### src/rtl/limn2600_bus_pkg.sv
`default_nettype none
// ============================================================================
//  Module      : limn2600_bus_pkg
//  Description : Shared definitions for the Limn2600 cs/we/rdy bus initiators.
//                Bus widths, the word size in bytes, and the DMA copier state
//                encoding.
//  Revision    : 1.0 - initial release
// ============================================================================
package limn2600_bus_pkg;

    localparam int BUS_ADDR_W = 32;
    localparam int BUS_DATA_W = 32;
    localparam int BUS_LEN_W  = 16;
    localparam int WORD_BYTES = 4;

    typedef enum logic [2:0] {
        IDLE  = 3'd0,
        RD    = 3'd1,
        GAP_R = 3'd2,
        WR    = 3'd3,
        GAP_W = 3'd4,
        FIN   = 3'd5
    } dma_state_t;

endpackage : limn2600_bus_pkg
`default_nettype wire

### src/rtl/limn2600_bus_initiator_port.sv
`default_nettype none
// ============================================================================
//  Module      : limn2600_bus_initiator_port
//  Description : Registered initiator side of the Limn2600 bus. A one-cycle
//                request launches a transfer; cs/we/addr/data_out are then
//                held until the responder strobes rdy or the wait timer
//                expires. Read data is captured on the completing edge.
//  Revision    : 1.0 - initial release
//
//  Ports
//    clk, rst_n        clock, asynchronous active-low reset
//    i_req             launch a transfer this edge (only while cs is low)
//    i_we/i_addr/i_wdata  transfer attributes sampled with i_req
//    o_ack             cs=1 and rdy=1: transfer completes on this edge
//    o_timeout         cs held TIMEOUT cycles without rdy; cs drops this edge
//    o_rdata           last captured read word
//    o_cs/o_we/o_addr/o_data_out  bus outputs
//    i_data_in/i_rdy   bus inputs from the responder
// ============================================================================
module limn2600_bus_initiator_port
    import limn2600_bus_pkg::*;
#(
    parameter int ADDR_W  = BUS_ADDR_W,
    parameter int DATA_W  = BUS_DATA_W,
    parameter int TIMEOUT = 255
) (
    input  logic              clk,
    input  logic              rst_n,
    input  logic              i_req,
    input  logic              i_we,
    input  logic [ADDR_W-1:0] i_addr,
    input  logic [DATA_W-1:0] i_wdata,
    output logic              o_ack,
    output logic              o_timeout,
    output logic [DATA_W-1:0] o_rdata,
    output logic              o_cs,
    output logic              o_we,
    output logic [ADDR_W-1:0] o_addr,
    output logic [DATA_W-1:0] o_data_out,
    input  logic [DATA_W-1:0] i_data_in,
    input  logic              i_rdy
);

    // Wide enough to hold TIMEOUT-1; a 1-bit counter when the timeout is
    // disabled or trivially short.
    localparam int TMR_W = (TIMEOUT < 2) ? 1 : $clog2(TIMEOUT + 1);

    logic              r_cs;
    logic              r_we;
    logic [ADDR_W-1:0] r_addr;
    logic [DATA_W-1:0] r_wdata;
    logic [DATA_W-1:0] r_rdata;
    logic [TMR_W-1:0]  r_timer;

    logic              w_ack;
    logic              w_timeout;

    // rdy outside a cs window is ignored by construction.
    assign w_ack = r_cs & i_rdy;

    generate
        if (TIMEOUT != 0) begin : g_timeout_en
            // Fires in the TIMEOUT-th consecutive cycle of cs without rdy, so
            // cs is seen high for exactly TIMEOUT cycles.
            assign w_timeout = r_cs & ~i_rdy & (r_timer == TMR_W'(TIMEOUT - 1));
        end else begin : g_timeout_dis
            assign w_timeout = 1'b0;
        end
    endgenerate

    always_ff @(posedge clk or negedge rst_n) begin
        if (!rst_n) begin
            r_cs    <= 1'b0;
            r_we    <= 1'b0;
            r_addr  <= '0;
            r_wdata <= '0;
            r_rdata <= '0;
            r_timer <= '0;
        end else begin
            if (i_req) begin
                r_cs    <= 1'b1;
                r_we    <= i_we;
                r_addr  <= i_addr;
                r_wdata <= i_wdata;
                r_timer <= '0;
            end else if (w_ack || w_timeout) begin
                // Attributes stay parked; only cs frames the transfer.
                r_cs <= 1'b0;
            end else if (r_cs) begin
                r_timer <= r_timer + TMR_W'(1);
            end

            if (w_ack && !r_we) begin
                r_rdata <= i_data_in;
            end
        end
    end

    assign o_ack      = w_ack;
    assign o_timeout  = w_timeout;
    assign o_rdata    = r_rdata;
    assign o_cs       = r_cs;
    assign o_we       = r_we;
    assign o_addr     = r_addr;
    assign o_data_out = r_wdata;

endmodule : limn2600_bus_initiator_port
`default_nettype wire

### src/rtl/limn2600_dma_copier.sv
`default_nettype none
// ============================================================================
//  Module      : limn2600_dma_copier
//  Description : Word-granular memory-to-memory copy engine acting as a bus
//                initiator. Each word is one read followed by one write, with
//                a single idle cs cycle between transfers.
//  Revision    : 1.0 - initial release
//
//  Ports
//    clk, rst_n        clock, asynchronous active-low reset
//    i_start           copy request, honoured only while idle
//    i_src/i_dst       byte addresses, low two bits ignored
//    i_len             word count
//    i_abort           stop at the next write boundary
//    o_busy            copy in progress
//    o_done            one-cycle completion pulse
//    o_err             sticky timeout flag, cleared by the next accepted start
//    o_remaining       words not yet written
//    o_cs/o_we/o_addr/o_data_out, i_data_in/i_rdy  Limn2600 bus
// ============================================================================
module limn2600_dma_copier
    import limn2600_bus_pkg::*;
#(
    parameter int ADDR_W  = BUS_ADDR_W,
    parameter int DATA_W  = BUS_DATA_W,
    parameter int LEN_W   = BUS_LEN_W,
    parameter int TIMEOUT = 255
) (
    input  logic              clk,
    input  logic              rst_n,
    input  logic              i_start,
    input  logic [ADDR_W-1:0] i_src,
    input  logic [ADDR_W-1:0] i_dst,
    input  logic [LEN_W-1:0]  i_len,
    input  logic              i_abort,
    output logic              o_busy,
    output logic              o_done,
    output logic              o_err,
    output logic [LEN_W-1:0]  o_remaining,
    output logic              o_cs,
    output logic              o_we,
    output logic [ADDR_W-1:0] o_addr,
    output logic [DATA_W-1:0] o_data_out,
    input  logic [DATA_W-1:0] i_data_in,
    input  logic              i_rdy
);

    localparam logic [ADDR_W-1:0] C_WORD_INC   = ADDR_W'(WORD_BYTES);
    localparam logic [ADDR_W-1:0] C_ALIGN_MASK = ~ADDR_W'(WORD_BYTES - 1);

    dma_state_t        r_state;
    logic [ADDR_W-1:0] r_src;
    logic [ADDR_W-1:0] r_dst;
    logic [LEN_W-1:0]  r_remaining;
    logic              r_busy;
    logic              r_done;
    logic              r_err;
    logic              r_abort;

    logic [ADDR_W-1:0] w_src_al;
    logic [ADDR_W-1:0] w_dst_al;
    logic              w_stop;
    logic              w_req;
    logic              w_req_we;
    logic [ADDR_W-1:0] w_req_addr;
    logic              w_ack;
    logic              w_timeout;
    logic [DATA_W-1:0] w_buffer;

    assign w_src_al = i_src & C_ALIGN_MASK;
    assign w_dst_al = i_dst & C_ALIGN_MASK;

    // An abort arriving in the GAP_W cycle itself still stops at this
    // boundary rather than costing another full word.
    assign w_stop = (r_remaining == '0) | r_abort | i_abort;

    // Bus launches coincide with the state transition into RD/WR so that cs
    // is high for the whole time the FSM sits in RD/WR.
    always_comb begin
        w_req      = 1'b0;
        w_req_we   = 1'b0;
        w_req_addr = r_src;
        case (r_state)
            IDLE: begin
                if (i_start && (i_len != '0)) begin
                    w_req      = 1'b1;
                    w_req_addr = w_src_al;
                end
            end
            GAP_R: begin
                w_req      = 1'b1;
                w_req_we   = 1'b1;
                w_req_addr = r_dst;
            end
            GAP_W: begin
                if (!w_stop) begin
                    w_req = 1'b1;
                end
            end
            default: ;
        endcase
    end

    always_ff @(posedge clk or negedge rst_n) begin
        if (!rst_n) begin
            r_state     <= IDLE;
            r_src       <= '0;
            r_dst       <= '0;
            r_remaining <= '0;
            r_busy      <= 1'b0;
            r_done      <= 1'b0;
            r_err       <= 1'b0;
            r_abort     <= 1'b0;
        end else begin
            r_done <= 1'b0;
            if (i_abort && (r_state != IDLE)) begin
                r_abort <= 1'b1;
            end

            case (r_state)
                IDLE: begin
                    r_abort <= 1'b0;
                    if (i_start) begin
                        r_src       <= w_src_al;
                        r_dst       <= w_dst_al;
                        r_remaining <= i_len;
                        r_err       <= 1'b0;
                        r_busy      <= 1'b1;
                        r_state     <= (i_len == '0) ? FIN : RD;
                    end
                end
                RD: begin
                    // Timeout and ack are mutually exclusive (timeout needs !rdy).
                    if (w_timeout) begin
                        r_err   <= 1'b1;
                        r_state <= FIN;
                    end else if (w_ack) begin
                        r_src   <= r_src + C_WORD_INC;
                        r_state <= GAP_R;
                    end
                end
                GAP_R: begin
                    r_state <= WR;
                end
                WR: begin
                    if (w_timeout) begin
                        r_err   <= 1'b1;
                        r_state <= FIN;
                    end else if (w_ack) begin
                        r_dst       <= r_dst + C_WORD_INC;
                        r_remaining <= r_remaining - LEN_W'(1);
                        r_state     <= GAP_W;
                    end
                end
                GAP_W: begin
                    r_state <= w_stop ? FIN : RD;
                end
                FIN: begin
                    // done/busy are registered, so the pulse lands in the
                    // first IDLE cycle with busy already low.
                    r_done  <= 1'b1;
                    r_busy  <= 1'b0;
                    r_abort <= 1'b0;
                    r_state <= IDLE;
                end
                default: begin
                    r_state <= IDLE;
                end
            endcase
        end
    end

    limn2600_bus_initiator_port #(
        .ADDR_W  (ADDR_W),
        .DATA_W  (DATA_W),
        .TIMEOUT (TIMEOUT)
    ) u_port (
        .clk        (clk),
        .rst_n      (rst_n),
        .i_req      (w_req),
        .i_we       (w_req_we),
        .i_addr     (w_req_addr),
        .i_wdata    (w_buffer),
        .o_ack      (w_ack),
        .o_timeout  (w_timeout),
        .o_rdata    (w_buffer),
        .o_cs       (o_cs),
        .o_we       (o_we),
        .o_addr     (o_addr),
        .o_data_out (o_data_out),
        .i_data_in  (i_data_in),
        .i_rdy      (i_rdy)
    );

    assign o_busy      = r_busy;
    assign o_done      = r_done;
    assign o_err       = r_err;
    assign o_remaining = r_remaining;

endmodule : limn2600_dma_copier
`default_nettype wire

### config.mk
export PLATFORM = ihp-sg13g2
export DESIGN_NAME = limn2600_dma_copier
export DESIGN_NICKNAME = d
export VERILOG_FILES = /design/src/rtl/limn2600_bus_pkg.sv /design/src/rtl/limn2600_bus_initiator_port.sv /design/src/rtl/limn2600_dma_copier.sv
export SDC_FILE = /design/constraint.sdc
export NUM_CORES = 1
export LEC_CHECK = 0
export BUFFER_PORTS_ARGS = -buffer_cell sg13g2_buf_4
export CAP_MARGIN = 20
export CORE_MARGIN = 24
export CORE_UTILIZATION = 57
export DETAILED_ROUTE_END_ITERATION = 10
export GPL_ROUTABILITY_DRIVEN = 0
export PLACE_DENSITY_LB_ADDON = 0.25
export SLEW_MARGIN = 10
export SYNTH_ARGS = -nofsm -noshare
export SYNTH_HDL_FRONTEND = slang
export SYNTH_HIERARCHICAL = 1
export SYNTH_SLANG_ARGS = --single-unit
### constraint.sdc
create_clock -name clk -period 2.4 [get_ports clk]
set_clock_uncertainty 0.2 [all_clocks]
set_input_delay 0.36 -clock clk [delete_from_list [all_inputs] [get_ports clk]]
set_output_delay 0.36 -clock clk [all_outputs]
set_load 0.03 [all_outputs]
# Yosys cells after proc, flatten, opt, wreduce, memory -nomap -nowiden
# Index checks and enable logic that the tools add are counted.
# totals
regBits	193
word_cells	103
output_inout_bits	85
in_bits	117
# op_classes
n_bitwise	6
n_mux	39
n_eq_ne	15
reduce_logical	25
addsub	4
# op_table
cell	n
$mux 32	7
$pmux 32 s2	3
$add 32x3->32 const B	2
$mux 16	3
$logic_not 16->1	2
$pmux 16 s2	1
$mux 8	3
$mux 3	7
$reduce_bool 16->1	1
$sub 16x1->16 const B	1
$pmux 3 s5	1
$reduce_bool 2->1	7
$mux 1	11
$add 8x1->8 const B	1
$eq 8x8->1 const B	1
$ne 2x1->1 const B	4
$reduce_and 4->1	2
$eq 3x2->1 const B	2
$eq 3x3->1 const B	2
$ne 2x2->1 const B	3
$ne 3x1->1 const B	2
$reduce_and 3->1	2
$pmux 1 s2	2
$reduce_and 2->1	2
11 further kinds	17

# Logic depth before layout (Yosys ltp)
# Gate-level depths: netlist of the first run.
# depth
ltp_word	7
ltp_mapped	11
depth_no_buf	8

# Hierarchy
# The synthesis of the first run kept the hierarchy.
# by_module_without_submodules
module	n_inst	seq_area_each_um2	area_per_inst_um2	cells_each
limn2600_dma_copier	1	4066.1	10716.8	784
limn2600_bus_initiator_port	1	5192.8	7635.0	258

# Least setup slack after synthesis of the first run
# OpenSTA, ideal clock, no wires.
# synth_timing
path_kind	flip-flop to flip-flop
start	register r_remaining[0] (netlist: o_remaining[0])
end	register u_port.r_addr[3] (netlist: u_port/o_addr[3])
setup_time_ns	0.118
stages_incl_launch_ff	11
n_path_buf	4
required_ns	2.082
slack_ns	0.528
arrival_time_ns	1.553
period_less_slack_ns	1.872
path_cell_list	dfrbpq_1 -> or4_1 -> buf_1 -> or4_1 -> nor3_1 -> or4_1 -> a21oi_1 -> buf_2 -> buf_4 -> buf_2 -> mux2_1
# synth_via
elab_chain_cells	5
# synth_lines
item	line	rtl
start: declaration	limn2600_dma_copier.sv:54	logic [LEN_W-1:0] r_remaining;
start signal: assignment	limn2600_dma_copier.sv:126	r_remaining <= i_len;
start signal: assignment	limn2600_dma_copier.sv:151	r_remaining <= r_remaining - LEN_W'(1);
$logic_not 16->1	limn2600_dma_copier.sv:75	assign w_stop = (r_remaining == '0) | r_abort | i_abort;
$or 1x1->1 (2 in a row)	limn2600_dma_copier.sv:75	
$mux 1	limn2600_dma_copier.sv:96	if (!w_stop) begin
$pmux 1 s3	limn2600_dma_copier.sv:83	case (r_state)
net w_req	limn2600_dma_copier.sv:63	logic w_req;
end signal: assignment	limn2600_bus_initiator_port.sv:83	r_addr <= i_addr;
end: declaration	limn2600_bus_initiator_port.sv:50	logic [ADDR_W-1:0] r_addr;
# The timed path passes the listed nets, and every way through them passes these cells.
# A chain may end at the register's enable or synchronous reset.

# Final worst setup path of the first run
# layout_timing
start	register u_port.r_timer[4]
end	register r_remaining[12] (netlist: o_remaining[12])
# layout_via
elab_chain_cells	4
# layout_lines
item	line	rtl
start: declaration	limn2600_bus_initiator_port.sv:53	logic [TMR_W-1:0] r_timer;
start signal: assignment	limn2600_bus_initiator_port.sv:90	r_timer <= r_timer + TMR_W'(1);
$eq 8x8->1	limn2600_bus_initiator_port.sv:65	assign w_timeout = r_cs & ~i_rdy & (r_timer == TMR_W'(TIMEOUT - 1));
$and 1x1->1	limn2600_bus_initiator_port.sv:65	
net w_timeout	limn2600_dma_copier.sv:67	logic w_timeout;
$ne 2x2->1 (no source line)	-	
$reduce_and 4->1 (no source line)	-	
# The timed path passes the listed nets, and every way through them passes these cells.

==> flow_summary_export.csv, run 1 <==
group,metric,value,unit
worst_setup_path,crit_required,2.43,ns
synth,synth_ff_type,"dfrbpq_1",
timing,fmax,455,MHz
synth,synth_seq_cells,189,
place,dpl_worst_slack,0.238,ns
synth,synth_area_leaders,"dfrbpq_1 50%, mux2_1 9.9%, o21ai_1 6.5%",
clocking,cts_tree,"done",
clocking,clk_pin_slew,0.03,ns
worst_setup_path,critical_path_class,"flop to flop",
global_route,grt_pass1_wl,68600,µm
detailed_routing,first_iter_violations,694,
cells_and_area,layout.nets,1513,
run,cap_violations,0,
worst_setup_path,critPathTopFamily,"simple AND/OR/NAND/NOR gates",
place,hpwlAfterDp,34600,µm
hold_path,hp-class,"input pin to flop",
detailed_routing,vias_per_cell,6.72,
worst_setup_path,startpoint_type,"flop",
cells_and_area,final_area,0.0236,mm²
outcome,status,"finished, violations left",
timing,relSlewSlack,84.3,%
clocking,cts-root-buf,"buf_8",
floorplan,start_util,59.0,%
timing,final.min_clock_period,2.20,ns
floorplan,taps,0,
synth,synth_top_cell_by_area,"dfrbpq_1",
global_route,track_usage,11.5,%
clocking,insertion_delay,0.38,ns
clocking,cts_made_buffers,49,
clocking,cts_sinks,189,
timing,drv_fanout,1,
detailed_routing,vias,9381,
power,peakVddDrop,11.4,mV
place,place_area,0.0212,mm²
floorplan,pin_count,202,
worst_setup_path,cp_max_fo,7,
timing,tightest_slew,0.393,ns
global_route,antenna_found_initial,0,
detailed_routing,postRouteAntennaNets,0,
synth,yosys.cell_count.top_type,"dfrbpq_1",
place,port_buffers,197,
floorplan,die_h,227,µm
worst_setup_path,crit_path_end_kind,"flop",
outcome,violations,"max-fanout violations",
clocking,cts_resized,0,
worst_setup_path,slowest_delay,0.26,ns
worst_setup_path,path_cells,"nand3_1 -> nor4_2 -> nor2b_1 -> nor2b_1 -> a22oi_1 -> nor2_1 -> buf_2 -> buf_1 -> o21ai_1 -> a22oi_1",
cells_and_area,antenna_cells,0,
synth,syn_inst,1042,
synth,yosysTopAreaCellShare,50.5,%
detailed_routing,routed_wl,45100,µm
global_route,grt_pass1_vias,9402,
floorplan,fp.coreArea,0.0311,mm²
timing,setup_ws,0.203,ns
timing,whs,0.0234,ns
timing,period_share,91.6,%
power,p_leak,677,nW
clocking,h-tree-depth,5,
synth,avgSynthCellArea,17.6,µm²
global_route,grt-ovfl-total,0,
power,power_density,629,mW/mm²
worst_setup_path,cp_data_arrival_time,2.23,ns
timing,hold_violations,0,
timing,finalSetupViolCount,0,
worst_setup_path,slowest_stage,"nor2b_1",
clocking,cts_setup_buffers,0,
timing,finalMaxSlewViolations,0,
cells_and_area,syn2layout_area_growth,28.8,%
cells_and_area,drive_above_1_share,19.6,%
synth,ys_seq_area_share,50.5,%
floorplan,rows,46,
worst_setup_path,crit_buf_inv,2,
synth,synth.distinct_cells,35,
timing,rsz0062_at_grt,"false",
clocking,hold_buffers,55,
global_route,grt_max_degree,17,
timing,tns,0,ns
synth,ys_top_cells_by_count,"189 x dfrbpq_1, 131 x o21ai_1, 100 x mux2_1",
detailed_routing,dr.pass1.iters,5,
detailed_routing,drc,0,
floorplan,die_w,227,µm
synth,yosys_warnings,4,
floorplan,die-area,0.0517,mm²
detailed_routing,wl_per_cell,32.3,µm
clocking,clk_path_buf_depth,3,
synth,synthesis.area,0.0184,mm²
[cell families after synthesis]
group                  Yosys count  synth area share [%]
other                            1                0.0395
AO/OA/AOI/OAI                  273                  14.7
flip-flops                     189                  50.5
AND/OR/NAND/NOR                326                  17.1
buffers and inverters          151                  7.59
XOR/XNOR                         2                 0.158
multiplexers                   100                  9.89
[metrics by stage]
step                instances  total power, mW  util [%]
CTS                      1397             14.8      75.9
global route             1397             15.5      75.9
finish                   1397             14.9      75.9
detailed placement       1290             11.8      68.1
global placement         1290             11.6      68.1
floorplan                1043             10.0         -
[layout make-up]
| cell class | instances | area (µm²) |
|---|---|---|
| sequential | 189 | 9260 |
| multi-input combinational | 701 | 7690 |
| fill | 1270 | 7500 |
| timing repair buffer | 391 | 4810 |
| clock buffer | 49 | 1500 |
| inverter | 62 | 337 |
| clock inverter | 3 | 16.3 |
| tie | 2 | 14.5 |
[worst paths after layout]
kind	depth (start not counted)	startpoint	slack (ns)	endpoint
max reg2reg	10	u_port/r_timer[4]$_DFFE_PN0P_	0.20	o_remaining[12]$_DFFE_PN0P_
max in group asynchronous	5	rst_n	0.92	r_src[31]$_DFFE_PN0P_
max	10	u_port/r_timer[4]$_DFFE_PN0P_	0.20	o_remaining[12]$_DFFE_PN0P_
min	3	i_dst[25]	0.02	r_dst[25]$_DFFE_PN0P_
min in group asynchronous	2	rst_n	0.36	u_port/o_data_out[27]$_DFFE_PN0P_
min reg2reg	2	r_src[28]$_DFFE_PN0P_	0.11	r_src[29]$_DFFE_PN0P_
[worst min-delay path, cell delays in order]
cell     delay (ns)
buf_4          0.06
nand3_1        0.04
nand4_1        0.09
[flip-flops by register name (all words and copies together), names as in the netlist, 3 cells and up]
signal,count
o_remaining,16
r_dst,30
r_src,30
r_state,3
u_port/o_addr,32
u_port/o_data_out,32
u_port/o_rdata,32
u_port/r_timer,8
[power breakdown]
part | switching (mW) | internal [mW] | total [mW]
clock | 0.993 | 1.98 | 2.97
sequential | 0.843 | 6.27 | 7.11
combinational | 2.61 | 2.16 | 4.77
total | 4.44 | 10.4 | 14.9
[layout by cell type, fill, tap and decap left out, drive strengths merged]
cell type | Yosys | final
nor3 | 26 | 26
or4 | 7 | 7
nand3b | 5 | 5
o21ai | 131 | 131
inv | 62 | 65
a22oi | 70 | 70
nor4 | 26 | 26
mux2 | 100 | 100
nand2 | 47 | 47
a21oi | 48 | 48
and3 | 13 | 13
nor2 | 50 | 50
and4 | 5 | 5
or3 | 8 | 8
nand2b | 11 | 11
tielo | 1 | 2
nor2b | 12 | 12
dfrbpq | 189 | 189
buf | 89 | 385
nand3 | 50 | 50
xnor2 | 2 | 2
a221oi | 10 | 10
nand4 | 38 | 38
a21o | 14 | 14
and2 | 18 | 18
dlygate4sd3 | 0 | 55
or2 | 10 | 10
[routing by layer]
metal   vias up  global-route usage [%]  wire length (µm)
Metal1     4631                       -                 -
Metal5        -                       0                19
Metal3      352                    17.3             19200
Metal4        4                   0.603              2350
Metal2     4394                    29.6             23500
No activity file was read; power rests on OpenSTA's default activity.
==> run 2: changes to the inputs <==
--- a/config.mk
+++ b/config.mk
@@ -15,5 +15,4 @@
 export SLEW_MARGIN = 10
 export SYNTH_ARGS = -nofsm -noshare
 export SYNTH_HDL_FRONTEND = slang
-export SYNTH_HIERARCHICAL = 1
 export SYNTH_SLANG_ARGS = --single-unit
==> run 2 against run 1 <==
The run still ends with max-fanout violations unresolved; cell count grew 1.4%; setup slack lost 0.094 ns; first-iteration DRC count shrank 11%; routed wire length shrank 0.43%; critical endpoint is now u_port.o_data_out[23]$_DFFE_PN0P_; largest power group unchanged.
==> flow_summary_export.csv, run 2 <==
group,metric,value,unit
worst_setup_path,cp.depth,10,
global_route,grt_busiest_layer,"Metal2",
detailed_routing,dr.pass1.iters,4,
clocking,cts-root-buf,"buf_8",
timing,tightest_slew,0.605,ns
synth,synth_simple_gate_area_share,18.4,%
timing,rsz0062_at_grt,"false",
worst_setup_path,path_cells,"dlygate4sd3_1 -> buf_4 -> nor4_1 -> nand4_1 -> buf_2 -> a21oi_1 -> o21ai_1 -> buf_4 -> buf_1 -> mux2_1",
place,port_buffers,197,
cells_and_area,layout.nets,1531,
worst_setup_path,crit_buf_inv,5,
hold_path,hp-class,"input pin to flop",
floorplan,die-area,0.0520,mm²
worst_setup_path,cp_data_arrival_time,2.34,ns
synth,synth_comb_area_leader,"simple AND/OR/NAND/NOR gates",
worst_setup_path,r2r_start,"o_remaining[0]$_DFFE_PN0P_",
hold_path,min_path_cells,3,
synth,synth_compound_area_share,14.6,%
synth,syn-num-nets,1202,
timing,fmax,436,MHz
synth,yosys_warnings,1,
floorplan,die_w,228,µm
global_route,antenna_found_initial,0,
floorplan,fp.coreArea,0.0313,mm²
cells_and_area,final_cells,1416,
clocking,h-tree-depth,5,
synth,avgSynthCellArea,17.0,µm²
cells_and_area,syn2layout_area_growth,28.5,%
global_route,grt-ovfl-total,0,
synth,synthesis.area,0.0185,mm²
cells_and_area,antenna_cells,0,
synth,ys_top_cells_by_count,"188 x dfrbpq_1, 137 x o21ai_1, 97 x mux2_1",
synth,syn_inst,1085,
worst_setup_path,critPathTopFamily,"buffers and inverters",
clocking,insertion_delay,0.37,ns
outcome,status,"finished, violations left",
synth,yosys.cell_count.top_type,"dfrbpq_1",
worst_setup_path,cp_max_fo,8,
synth,ys_seq_area_share,49.9,%
detailed_routing,vias_per_cell,6.66,
floorplan,start_util,59.0,%
floorplan,die_h,228,µm
global_route,grt_max_degree,17,
power,peakVddDrop,14.8,mV
clocking,cts_made_buffers,49,
synth,synth_ff_type,"dfrbpq_1",
global_route,track_usage,11.4,%
detailed_routing,drc,0,
cells_and_area,final_common_cell,"buf_4",
timing,tns,0,ns
place,hpwlAfterDp,34400,µm
synth,yosysTopAreaCellShare,49.9,%
worst_setup_path,crit_required,2.45,ns
detailed_routing,routed_wl,44900,µm
cells_and_area,final_cell_mix,"201 x buf_4, 188 x dfrbpq_1, 137 x o21ai_1, 123 x buf_1, 97 x mux2_1",
synth,synth-xor-area-share,0.707,%
synth,synth.distinct_cells,32,
global_route,grt_use_metal3,17.5,%
timing,finalMaxSlewViolations,0,
worst_setup_path,startpoint_type,"input pin",
detailed_routing,vias,9428,
worst_setup_path,ff2ff_path_depth,7,
timing,hold_violations,0,
global_route,grt_pass1_wl,67600,µm
outcome,violations,"max-fanout violations",
clocking,cts_tree,"done",
place,dp_cells,1317,
global_route,grt_pass1_vias,9369,
synth,synth_seq_cells,188,
worst_setup_path,slowest_delay,0.36,ns
global_route,use_metal4,0.195,%
worst_setup_path,slowest_stage,"dlygate4sd3_1",
timing,whs,0.0129,ns
power,p_leak,677,nW
floorplan,rows,46,
clocking,clk_pin_slew,0.03,ns
timing,final.min_clock_period,2.29,ns
worst_setup_path,crit_path_end_kind,"flop",
synth,synth_top_cell_by_area,"dfrbpq_1",
timing,relSlewSlack,75.9,%
worst_setup_path,critical_path_class,"input pin to flop",
detailed_routing,first_iter_violations,620,
detailed_routing,wl_per_cell,31.7,µm
timing,drv_fanout,1,
floorplan,taps,0,
run,cap_violations,0,
synth,synthMuxAreaShare,9.53,%
timing,finalSetupViolCount,0,
clocking,cts_resized,0,
timing,period_share,95.5,%
clocking,cts_sinks,188,
global_route,grt.metal2_usage,29.0,%
clocking,clk_path_buf_depth,3,
worst_setup_path,critPathLaunch,"i_len[1]",
floorplan,pin_count,202,
detailed_routing,postRouteAntennaNets,0,
worst_setup_path,cpMostUsedCell,"buf_4",
cells_and_area,drive_above_1_share,19.4,%
power,power_density,639,mW/mm²
hold_path,hold_start,"i_dst[21]",
synth,synth_area_leaders,"dfrbpq_1 50%, mux2_1 9.5%, o21ai_1 6.7%",
[run 2: cell count changes after synthesis, moves of 11 or more]
| cell | before | now |
|---|---|---|
| buf_1 | 36 | 73 |
| nor2_1 | 50 | 73 |
| nand4_1 | 38 | 19 |
| and3_1 | 13 | 27 |
| buf_2 | 29 | 18 |
| nand2_1 | 47 | 36 |
[run 2: kinds of logic after synthesis]
family,after synthesis
xor gates and xnor gates,9
muxes,97
DFF,188
AOI/OAI and AO/OA,272
buffers and inverters,169
and+or+nand+nor,350
[run 2: worst reg2reg max path, stage delays in order, from the launching register on]
cell and delay (ns):
dfrbpq_1 0.26, or4_1 0.25, or3_1 0.16, o21ai_1 0.10, o21ai_1 0.36, buf_4 0.24
buf_1 0.22, mux2_1 0.23
[run 2: area by class of cell]
cell class | count | area [µm²]
clock buffers | 49 | 1500
clock inverters | 4 | 21.8
fillers | 1293 | 7560
inverters | 66 | 359
multi-input cells | 728 | 7990
flip-flops and latches | 188 | 9210
repair buffers | 381 | 4650
[run 2: timing repair]
item | 4_1_cts | 5_1_grt
setup endpoints to repair | 0 | 17
hold endpoints to repair | 44 | 1
setup buffers | 0 | 1
hold buffers | 44 | 1
[run 2: power breakdown]
part           internal (mW)  switching (mW)
Sequential              6.21           0.792
Combinational           2.32            2.88
Clock                   1.98           0.989
Total                   10.5            4.66
[run 2: stage by stage]
stage	util, %	setup slack, ns	power (mW)	area [µm²]
after CTS	75.8	0.116	15.1	23700
final	75.8	0.108	15.2	23700
after global placement	68.6	0.184	11.9	21500
after detailed placement	68.6	0.115	12.1	21500
after floorplan	-	0.759	10.2	18500
after global routing	75.8	0.0788	15.9	23700
[run 2: path summary, 6_finish.rpt]
path / endpoint / slack [ns]
max reg2reg: u_port.o_data_out[23]$_DFFE_PN0P_ / 0.25
max in group asynchronous: o_remaining[1]$_DFFE_PN0P_ / 1.25
min reg2reg: u_port.o_addr[1]$_DFFE_PN0P_ / 0.10
max: u_port.o_data_out[23]$_DFFE_PN0P_ / 0.11
min: r_dst[21]$_DFFE_PN0P_ / 0.01
min in group asynchronous: u_port.o_data_out[7]$_DFFE_PN0P_ / 0.14
[run 2: metal layers]
| metal | routed length (µm) | vias to the layer above | share of wire [%] |
|---|---|---|---|
| Metal1 | - | 4696 | - |
| Metal2 | 23600 | 4380 | 53 |
| Metal3 | 19500 | 350 | 44 |
| Metal4 | 1720 | 2 | 3.8 |
| Metal5 | 22 | - | 0.049 |
